===== config.mk =====
export PLATFORM = ihp-sg13g2
export DESIGN_NAME = counter_flat
export DESIGN_NICKNAME = d
export VERILOG_FILES = /design/src/rtl/counter_if.sv /design/src/rtl/counter.sv /design/src/flat_wrapper.sv
export SDC_FILE = /design/constraint.sdc
export NUM_CORES = 1
export LEC_CHECK = 0
export BUFFER_PORTS_ARGS = -buffer_cell sg13g2_buf_4
export CAP_MARGIN = 20
export CORE_AREA = 20 20 83 86
export CTS_BUF_LIST = sg13g2_buf_4
export DETAILED_ROUTE_END_ITERATION = 10
export DIE_AREA = 0 0 103 106
export PLACE_DENSITY = 0.53
export SLEW_MARGIN = 40
export SYNTH_ARGS = -nofsm -noshare
export SYNTH_HDL_FRONTEND = slang
export SYNTH_SLANG_ARGS = --single-unit

===== constraint.sdc =====
create_clock -name clk -period 1.42 [get_ports clk]
set_input_delay 0.284 -clock clk [delete_from_list [all_inputs] [get_ports clk]]
set_output_delay 0.284 -clock clk [all_outputs]
set_load 0.005 [all_outputs]

===== src/rtl/counter_if.sv =====
// Row-counter bus: the row length going in, the remaining-element and
// zero-row counts coming back. The master drives rowLength; the counter
// sits on the slave side and drives both counts.
interface counter_if;
  logic [4:0] rowLength;
  logic [4:0] count;
  logic [4:0] countZero;

  modport master (
    output rowLength,
    input  count,
    input  countZero
  );

  modport slave (
    input  rowLength,
    output count,
    output countZero
  );
endinterface


===== src/rtl/counter.sv =====
// Row counter: loads a row length whenever the current row is exhausted or
// on its last element, counts down through the row, and keeps a wrapping
// tally of zero-length rows seen since reset.
module counter (
  input  logic     clk,
  input  logic     reset,
  counter_if.slave bus
);

  logic [4:0] r_count;
  logic [4:0] r_countZero;
  logic       w_load;
  logic       w_zeroRow;

  // A row ends when count is 0 (nothing loaded) or 1 (last element); both
  // reload so consecutive rows run back to back without a 0 in between.
  assign w_load    = (r_count == 5'd0) || (r_count == 5'd1);
  assign w_zeroRow = (bus.rowLength == 5'd0);

  // Reset beats load and decrement; load samples rowLength, otherwise step down.
  always_ff @(posedge clk) begin
    if (reset) begin
      r_count     <= 5'd0;
      r_countZero <= 5'd0;
    end else if (w_load) begin
      r_count <= bus.rowLength;
      if (w_zeroRow) begin
        r_countZero <= r_countZero + 5'd1;
      end
    end else begin
      r_count <= r_count - 5'd1;
    end
  end

  assign bus.count     = r_count;
  assign bus.countZero = r_countZero;

endmodule


===== src/flat_wrapper.sv =====
// flat-port wrapper written by rule: the top's interface ports become plain ports
module counter_flat 
  (clk, reset, bus_rowLength, bus_count, bus_countZero);
  counter_if bus_i ();
  input  logic clk;
  input  logic reset;
  input wire logic [$bits(bus_i.rowLength)-1:0] bus_rowLength;
  output wire logic [$bits(bus_i.count)-1:0] bus_count;
  output wire logic [$bits(bus_i.countZero)-1:0] bus_countZero;
  assign bus_i.rowLength = bus_rowLength;
  assign bus_count = bus_i.count;
  assign bus_countZero = bus_i.countZero;
  counter u_core (.clk(clk), .reset(reset), .bus(bus_i));
endmodule

# [After elaboration in Yosys (flattened, before gate mapping)]
# Index checks and enable logic that the tools add are counted.
[word_totals] register_bits=10 inputBits=7 out_inout_bits=10 elab_cells=10
[classes] addsub=2 n_eq_ne=1 muxes=1 n_reduce_logical=4
[op_table] cell="5-bit zero test" n=2
[op_table] cell="5-bit by 1-bit adder with 5-bit output (second input constant)" n=1
[op_table] cell="5-bit by 1-bit == test with 1-bit output (second input constant)" n=1
[op_table] cell="5-bit two-way mux" n=1
[op_table] cell="5-bit by 1-bit subtractor with 5-bit output (second input constant)" n=1
[op_table] cell="2-bit AND reduction" n=1
[op_table] cell="1-bit logical OR" n=1

# [Logic depth before layout (Yosys ltp)]
# Gate-level depths: netlist of run 1.
[logic_depth] ltp_word=3 ltp_mapped=4 depth_no_buf=3

# [Worst setup path after synthesis of run 1]
# OpenSTA, ideal clock, no wires.
[synth_path] kind="in2reg" startpoint="input bus_rowLength[2]" endpoint="register u_core.r_countZero[4], in the netlist u_core.bus.countZero[4]" setup_time_ns=0.122 arrival_ns=0.877 required_ns=1.298 slack_ns=0.422 path_stages=3 cell_sequence="or4_1 -> nor4_2 -> mux2_1"
[synth_between] elab_chain_len=2
[synth_rtl] item="start: declaration" line="flat_wrapper.sv:7" rtl="input wire logic [$bits(bus_i.rowLength)-1:0] bus_rowLength;"
[synth_rtl] item="5-bit zero test" line="counter.sv:18" rtl="assign w_zeroRow = (bus.rowLength == 5'd0);"
[synth_rtl] item="2-bit AND reduction (no line)"
[synth_rtl] item="end signal: assignment" line="counter.sv:28" rtl="r_countZero <= r_countZero + 5'd1;"
[synth_rtl] item="end: declaration" line="counter.sv:11" rtl="logic [4:0] r_countZero;"
# No other way between the ends.
# A chain may end at the register's enable or synchronous reset.

# [Worst setup path in the final report of run 1]
[layout_path] startpoint="register u_core.r_count[4], in the netlist u_core.bus.count[4]" endpoint="register u_core.r_count[1], in the netlist u_core.bus.count[1]"
[layout_between] elab_chain_len=3 elab_cells_between_ends=4 classes_between="eq/ne: 1; mux: 1; reduce/logical: 2"
[layout_rtl] item="start: declaration" line="counter.sv:10" rtl="logic [4:0] r_count;"
[layout_rtl] item="start signal: assignment" line="counter.sv:26" rtl="r_count <= bus.rowLength;"
[layout_rtl] item="start signal: assignment" line="counter.sv:31" rtl="r_count <= r_count - 5'd1;"
[layout_rtl] item="5-bit by 1-bit == test with 1-bit output / 5-bit zero test (equally long branches)" line="counter.sv:17" rtl="assign w_load = (r_count == 5'd0) || (r_count == 5'd1);"
[layout_rtl] item="1-bit logical OR *" line="counter.sv:17"
[layout_rtl] item="5-bit two-way mux *" line="counter.sv:25" rtl="end else if (w_load) begin"
# Every way passes the cells marked *; elsewhere a longest branch is shown, timed or not.

==> key figures, run 1 <==
Run status
  – Status: complete, no violations

Global routing
  – Metal4 usage: 0%
  – GR Metal2 Demand/Resource: 5.43%
  – Remaining global-route overflow: 0
  – First-pass GRT wire length: 3010 microns
  – GRT Resource Usage Total: 2.68%
  – Vias in the first global route: 516
  – Largest net degree at the start of global routing: 9
  – Metal3 Use GR: 5.27%
  – Initial antenna violation count: 0
  – Grt peak-use layer: Metal2

Die
  – FP Rows: 16
  – Core area: 3770 sq um
  – Die span in x: 103 microns
  – Starting Density: 27.8%
  – Height of the die: 106 microns
  – Number of well taps: 0
  – # IOs: 17
  – Full die area: 10900 sq um

Worst hold path
  – Hold Path Class: in -> reg
  – Min-Delay Path Depth: 2
  – Hold path startpoint: reset
  – Hold Crit Endpoint: u_core.bus.count[1]$_SDFF_PP0_

Finish
  – Commonest non-fill, non-tap cell in the layout: buf_4
  – Fin nets: 97
  – Fillcell total: 242
  – Share of cells above drive strength 1: 26.1%
  – Antenna cells: 0
  – Final core occ: 36.7%
  – Area Overhead vs Synth: 31.8%
  – Most frequent cells in the layout: 19 x buf_4, 10 x dfrbpq_1, 10 x tiehi

Setup path
  – Critical path launch point type: flip-flop
  – R2R cell count: 4
  – R2R Path End: u_core.bus.count[1]$_SDFF_PP0_
  – Arr. time, crit path: 1100 ps
  – Crit path max fanout: 6
  – CP Class: reg -> reg
  – Worst EP required: 1470 ps
  – FF-to-FF Start: u_core.bus.count[4]$_SDFF_PP0_
  – R2R setup slack: 370 ps
  – Worst setup EP type: flip-flop

Detailed routing
  – Starting DRT DRC Count: 28
  – DR pass1 iterations: 4
  – Avg WL per Cell: 22.1 microns
  – DRT antenna net count: 0
  – WL final: 1940 microns
  – Via Count: 473
  – DRC: 0
  – Vias per cell: 5.38

Logic synthesis
  – Register area share after synthesis: 46.6%
  – Distinct cell type count after synthesis: 20
  – XOR/XNOR Fraction of Synth Area: 1.38%
  – Post-synthesis cell area: 1050 sq um
  – Cell count after synthesis: 60
  – Flop and latch count out of synthesis: 10
  – Largest family of logic cells by synthesized area: simple AND/OR/NAND/NOR gates
  – Post-synthesis simple-gate area fraction: 34.4%
  – Compound-Gate Fraction of Synth Area: 3.45%
  – Mux cell area share after synthesis: 10.4%
  – Synth warn: 1
  – Syn avg cell area: 17.5 sq um

Timing
  – Worst slew pin tran: 157 ps
  – Fmax: 948 MHz
  – Final min period: 1050 ps
  – RSZ-0062 raised after global routing: no
  – Slew Limit Fails: 0
  – Final period utilization: 74.3%
  – Endpoints failing setup: 0
  – Worst Setup Slack, final: 366 ps
  – Hold Slack: 279 ps
  – Slew headroom: 93.8%
  – Max-fanout violation count: 0
  – Setup TNS: 0 ps
  – Worst Skew: 2.83 ps
  – Final Hold Viols: 0

Clock tree
  – Inserted Clock Buffers: 3
  – Root Driver: buf_4
  – Clock sinks: 10
  – CTS tree: built
  – Worst-skew pair later-pin latency: 170 ps
  – Clk slew on worst S/H paths: 40 ps
  – H-Tree Depth: 1
  – CTS Buffer Depth: 2
  – Postcts setup bufs: 0
  – Post-CTS Resized: 0
  – Post-CTS Hold Buffers: 0

Power and ir drop
  – Worst vdd ir: 4.49 mV
  – P per Cell Area: 674 nW/um^2
  – Total power: 933 uW
  – P_leak: 156 nW

Job
  – Max cap viols: 0

Placed design
  – Placer Congestion: 0.507
  – DP Wirelength: 1600 microns
  – PortBufs: 16
  – Place WS: 298 ps
## sequential cells by signal, indices dropped and copies added (netlist names)
register / count
u_core.bus.count: 5
u_core.bus.countZero: 5
## worst max-delay path, cell delays in order, from the launching register on
cell and delay [ps]:
dfrbpq_1 220, or4_1 320, buf_1 150, mux2_1 150, nor2b_1 90
## cell families (layout without fill, tap and decap cells)
group | after synthesis | count (layout)
flip-flops | 10 | 10
buffers and inverters | 4 | 23
AO/OA/AOI/OAI | 4 | 4
XOR/XNOR | 1 | 1
multiplexers | 6 | 6
other | 1 | 10
AND/OR/NAND/NOR | 34 | 34
## cell usage after synthesis
cell type | count | area share (%)
dfrbpq_1 | 10 | 47
nor2_1 | 8 | 5.5
nor2b_1 | 7 | 6.0
mux2_1 | 6 | 10
nor3_1 | 6 | 5.2
nor4_2 | 4 | 8.3
a21oi_1 | 2 | 1.7
inv_1 | 2 | 1.0
nand2_1 | 2 | 1.4
o21ai_1 | 2 | 1.7
or4_1 | 2 | 2.8
and2_1 | 1 | 0.86
and3_1 | 1 | 1.2
buf_1 | 1 | 0.69
buf_4 | 1 | 1.4
nand3_1 | 1 | 0.86
nand4_1 | 1 | 1.0
or3_1 | 1 | 1.2
tiehi | 1 | 0.69
xnor2_1 | 1 | 1.4
## layout make-up
class                      instances  area, sq um  share of cell area, %
inverter                           2         10.9                  0.786
sequential                        10          490                   35.4
timing repair buffer              18          247                   17.8
tie                               10         72.6                   5.24
multi-input combinational         45          521                   37.6
clock buffer                       3         43.5                   3.15
## stage by stage
stage / instance area, sq um / std cells
finish: 1380 / 88
global route: 1380 / 88
CTS: 1380 / 88
detailed placement: 1340 / 85
global placement: 1340 / 85
floorplan: 1120 / 69
## per-layer routing
| layer | vias to the layer above | wire (microns) |
|---|---|---|
| Metal4 | 0 | 4 |
| Metal5 | - | 0 |
| Metal1 | 270 | - |
| Metal3 | 2 | 1060 |
| Metal2 | 201 | 873 |
## worst max path at each step
stage,start,end
5_1_grt,u_core.bus.count[1]$_SDFF_PP0_,u_core.bus.count[1]$_SDFF_PP0_
3_3_place_gp,bus_rowLength[2],u_core.bus.countZero[3]$_SDFFE_PP0P_
2_1_floorplan,bus_rowLength[2],u_core.bus.countZero[4]$_SDFFE_PP0P_
4_1_cts,u_core.bus.count[4]$_SDFF_PP0_,u_core.bus.count[1]$_SDFF_PP0_
6_report,u_core.bus.count[4]$_SDFF_PP0_,u_core.bus.count[1]$_SDFF_PP0_
3_5_place_dp,bus_rowLength[2],u_core.bus.countZero[4]$_SDFFE_PP0P_
## power breakdown
group / internal, mW / total [mW] / switching (mW)
Clock: 0.0775 / 0.140 / 0.0621
Combinational: 0.158 / 0.281 / 0.122
Sequential: 0.461 / 0.513 / 0.0522
Total: 0.697 / 0.933 / 0.237
Note: power is estimated with default switching activity, not from simulation.
==> inputs of run 2 (changes only) <==
==> constraint.sdc (replaced) <==
create_clock -name clk -period 1.1 [get_ports clk]
set_input_delay 0.22 -clock clk [delete_from_list [all_inputs] [get_ports clk]]
set_output_delay 0.22 -clock clk [all_outputs]
set_load 0.005 [all_outputs]
==> key figures, run 2 (synthesized netlist as in run 1, its figures left out) <==
Finish
  – Cell area after layout: 1430 sq um (+3.1%)
  – Fin nets: 102 (+5.2%)
  – Antenna cells: 0 (unchanged)
  – Fillcell total: 261 (+7.9%)
  – Register area: 490 sq um (unchanged)
  – Multi-input gate area: 521 sq um (unchanged)
  – Share of cells above drive strength 1: 25.8% (-0.33 points)
  – Commonest non-fill, non-tap cell in the layout: buf_4
  – Final core occ: 37.8% (+1.2 points)
  – Most frequent cells in the layout: 20 x buf_4, 10 x dfrbpq_1, 10 x tiehi
  – Area Overhead vs Synth: 35.9%

Die
  – Die span in x: 103 microns (unchanged)
  – Full die area: 10900 sq um (unchanged)
  – Height of the die: 106 microns (unchanged)
  – FP Rows: 16 (unchanged)
  – Number of well taps: 0 (unchanged)
  – Starting Density: 27.8% (unchanged)
  – # IOs: 17 (unchanged)
  – Core area: 3770 sq um (unchanged)

Setup path
  – Worst setup EP type: flip-flop
  – Slowest stage cell, crit path: or4_1
  – FF-to-FF Start: u_core.bus.count[3]$_SDFF_PP0_
  – Max incr delay on CP: 230 ps (-90 ps)
  – Critical path launch point type: flip-flop
  – Arr. time, crit path: 1060 ps (-40 ps)
  – Worst EP required: 1150 ps (-320 ps)
  – Crit path max fanout: 5 (-1)
  – R2R setup slack: 90 ps (-270 ps)
  – R2R cell count: 4 (unchanged)
  – Crit-path cells: or4_1 -> buf_4 -> nor4_2 -> mux2_1
  – R2R Path End: u_core.bus.countZero[3]$_SDFFE_PP0P_
  – CP Class: reg -> reg

Clock tree
  – Worst-skew pair later-pin latency: 160 ps (about the same)
  – H-Tree Depth: 1 (unchanged)
  – CTS tree: built
  – Clock sinks: 10 (unchanged)
  – Inserted Clock Buffers: 3 (unchanged)
  – Clk slew on worst S/H paths: 40 ps (about the same)
  – Root Driver: buf_4
  – CTS Buffer Depth: 2 (unchanged)

Worst hold path
  – Hold path startpoint: bus_rowLength[0]
  – Hold Crit Endpoint: u_core.bus.count[0]$_SDFF_PP0_
  – Min-Delay Path Depth: 3 (+1)
  – Hold Path Class: in -> reg

Detailed routing
  – WL final: 2050 microns (+5.8%)
  – Avg WL per Cell: 22.1 microns (+0.13%)
  – DRC: 0 (unchanged)
  – Via Count: 505 (+6.8%)
  – Vias per cell: 5.43 (+1.0%)
  – DRT antenna net count: 0 (unchanged)
  – Starting DRT DRC Count: 29 (+3.6%)
  – DR pass1 iterations: 4 (unchanged)

Power and ir drop
  – P per Cell Area: 885 nW/um^2 (+31%)
  – Worst vdd ir: 2.46 mV (-45%)
  – P_leak: 150 nW (-4.3%)

Timing
  – Endpoints failing setup: 0 (unchanged)
  – Hold Slack: 241 ps (-37.6 ps)
  – Fmax: 991 MHz (+4.5%)
  – Max-fanout violation count: 0 (unchanged)
  – Final min period: 1010 ps (-45.9 ps)
  – Slew Limit Fails: 0 (unchanged)
  – Setup TNS: 0 ps (unchanged)
  – Worst slew pin tran: 154 ps (-2.38 ps)
  – Final period utilization: 91.7% (+17 points)
  – RSZ-0062 raised after global routing: no
  – Slew headroom: 93.8% (+0.095 points)
  – Worst Skew: 0.427 ps (-2.41 ps)
  – Final Hold Viols: 0 (unchanged)

Global routing
  – First-pass GRT wire length: 3330 microns (+11%)
  – Remaining global-route overflow: 0 (unchanged)
  – Largest net degree at the start of global routing: 9 (unchanged)
  – GRT Resource Usage Total: 2.86% (+0.18 points)
  – Initial antenna violation count: 0 (unchanged)
  – Vias in the first global route: 551 (+6.8%)

Run status
  – Status: complete, no violations

Placed design
  – Placer Congestion: 0.497 (-1.9%)
  – DP Wirelength: 1670 microns (+4.7%)
  – PortBufs: 16 (unchanged)
  – Area post-placement: 1370 sq um (+2.2%)

Job
  – Max cap viols: 0 (unchanged)
## run 2: report_power, final
part | internal [mW] | switching, mW
Combinational | 0.247 | 0.212
Clock | 0.0999 | 0.0745
Sequential | 0.594 | 0.0357
Total | 0.941 | 0.322
## run 2: critical path: cells and delay by family (launching register included)
kind,cells,cell delay (ps)
buffers and inverters,1,110
flip-flops,1,190
multiplexers,1,200
AND/OR/NAND/NOR,2,400
## run 2: cell type report
cell class	count	share of cell area, %
Timing Repair Buffer	23	20.3
Sequential cell	10	34.3
Clock buffer	3	3.05
Inverter	2	0.762
Multi-Input combinational cell	45	36.5
Tie cell	10	5.08
## run 2: repair_timing
item	in CTS	in global routing
hold buffers	0	0
setup endpoints to repair	0	1
gates resized for setup	0	0
setup buffers	0	1
## run 2: metrics by stage
step / cells / setup WS [ps] / power (mW)
floorplan: 69 / 163 / 0.896
global placement: 89 / 35.0 / 1.06
detailed placement: 89 / 10.9 / 1.06
CTS: 92 / 81.8 / 1.24
global route: 93 / 44.9 / 1.34
finish: 93 / 91.4 / 1.26
## run 2: worst max-delay path by stage
stage | end | slack (ps) | cells past startpoint | startpoint
2_1_floorplan | u_core.bus.countZero[4]$_SDFFE_PP0P_ | 160 | 4 | u_core.bus.count[4]$_SDFF_PP0_
3_3_place_gp | u_core.bus.countZero[3]$_SDFFE_PP0P_ | 30 | 4 | bus_rowLength[2]
3_5_place_dp | u_core.bus.countZero[3]$_SDFFE_PP0P_ | 10 | 4 | bus_rowLength[2]
4_1_cts | u_core.bus.countZero[3]$_SDFFE_PP0P_ | 80 | 3 | u_core.bus.count[4]$_SDFF_PP0_
5_1_grt | u_core.bus.countZero[3]$_SDFFE_PP0P_ | 40 | 4 | u_core.bus.count[3]$_SDFF_PP0_
6_report | u_core.bus.countZero[3]$_SDFFE_PP0P_ | 90 | 4 | u_core.bus.count[3]$_SDFF_PP0_
## run 2: metal layers
layer	global-route usage, %	routed length [microns]
Metal2	6.67	989
Metal3	5.00	1060
Metal5	0	0
Metal4	0	7
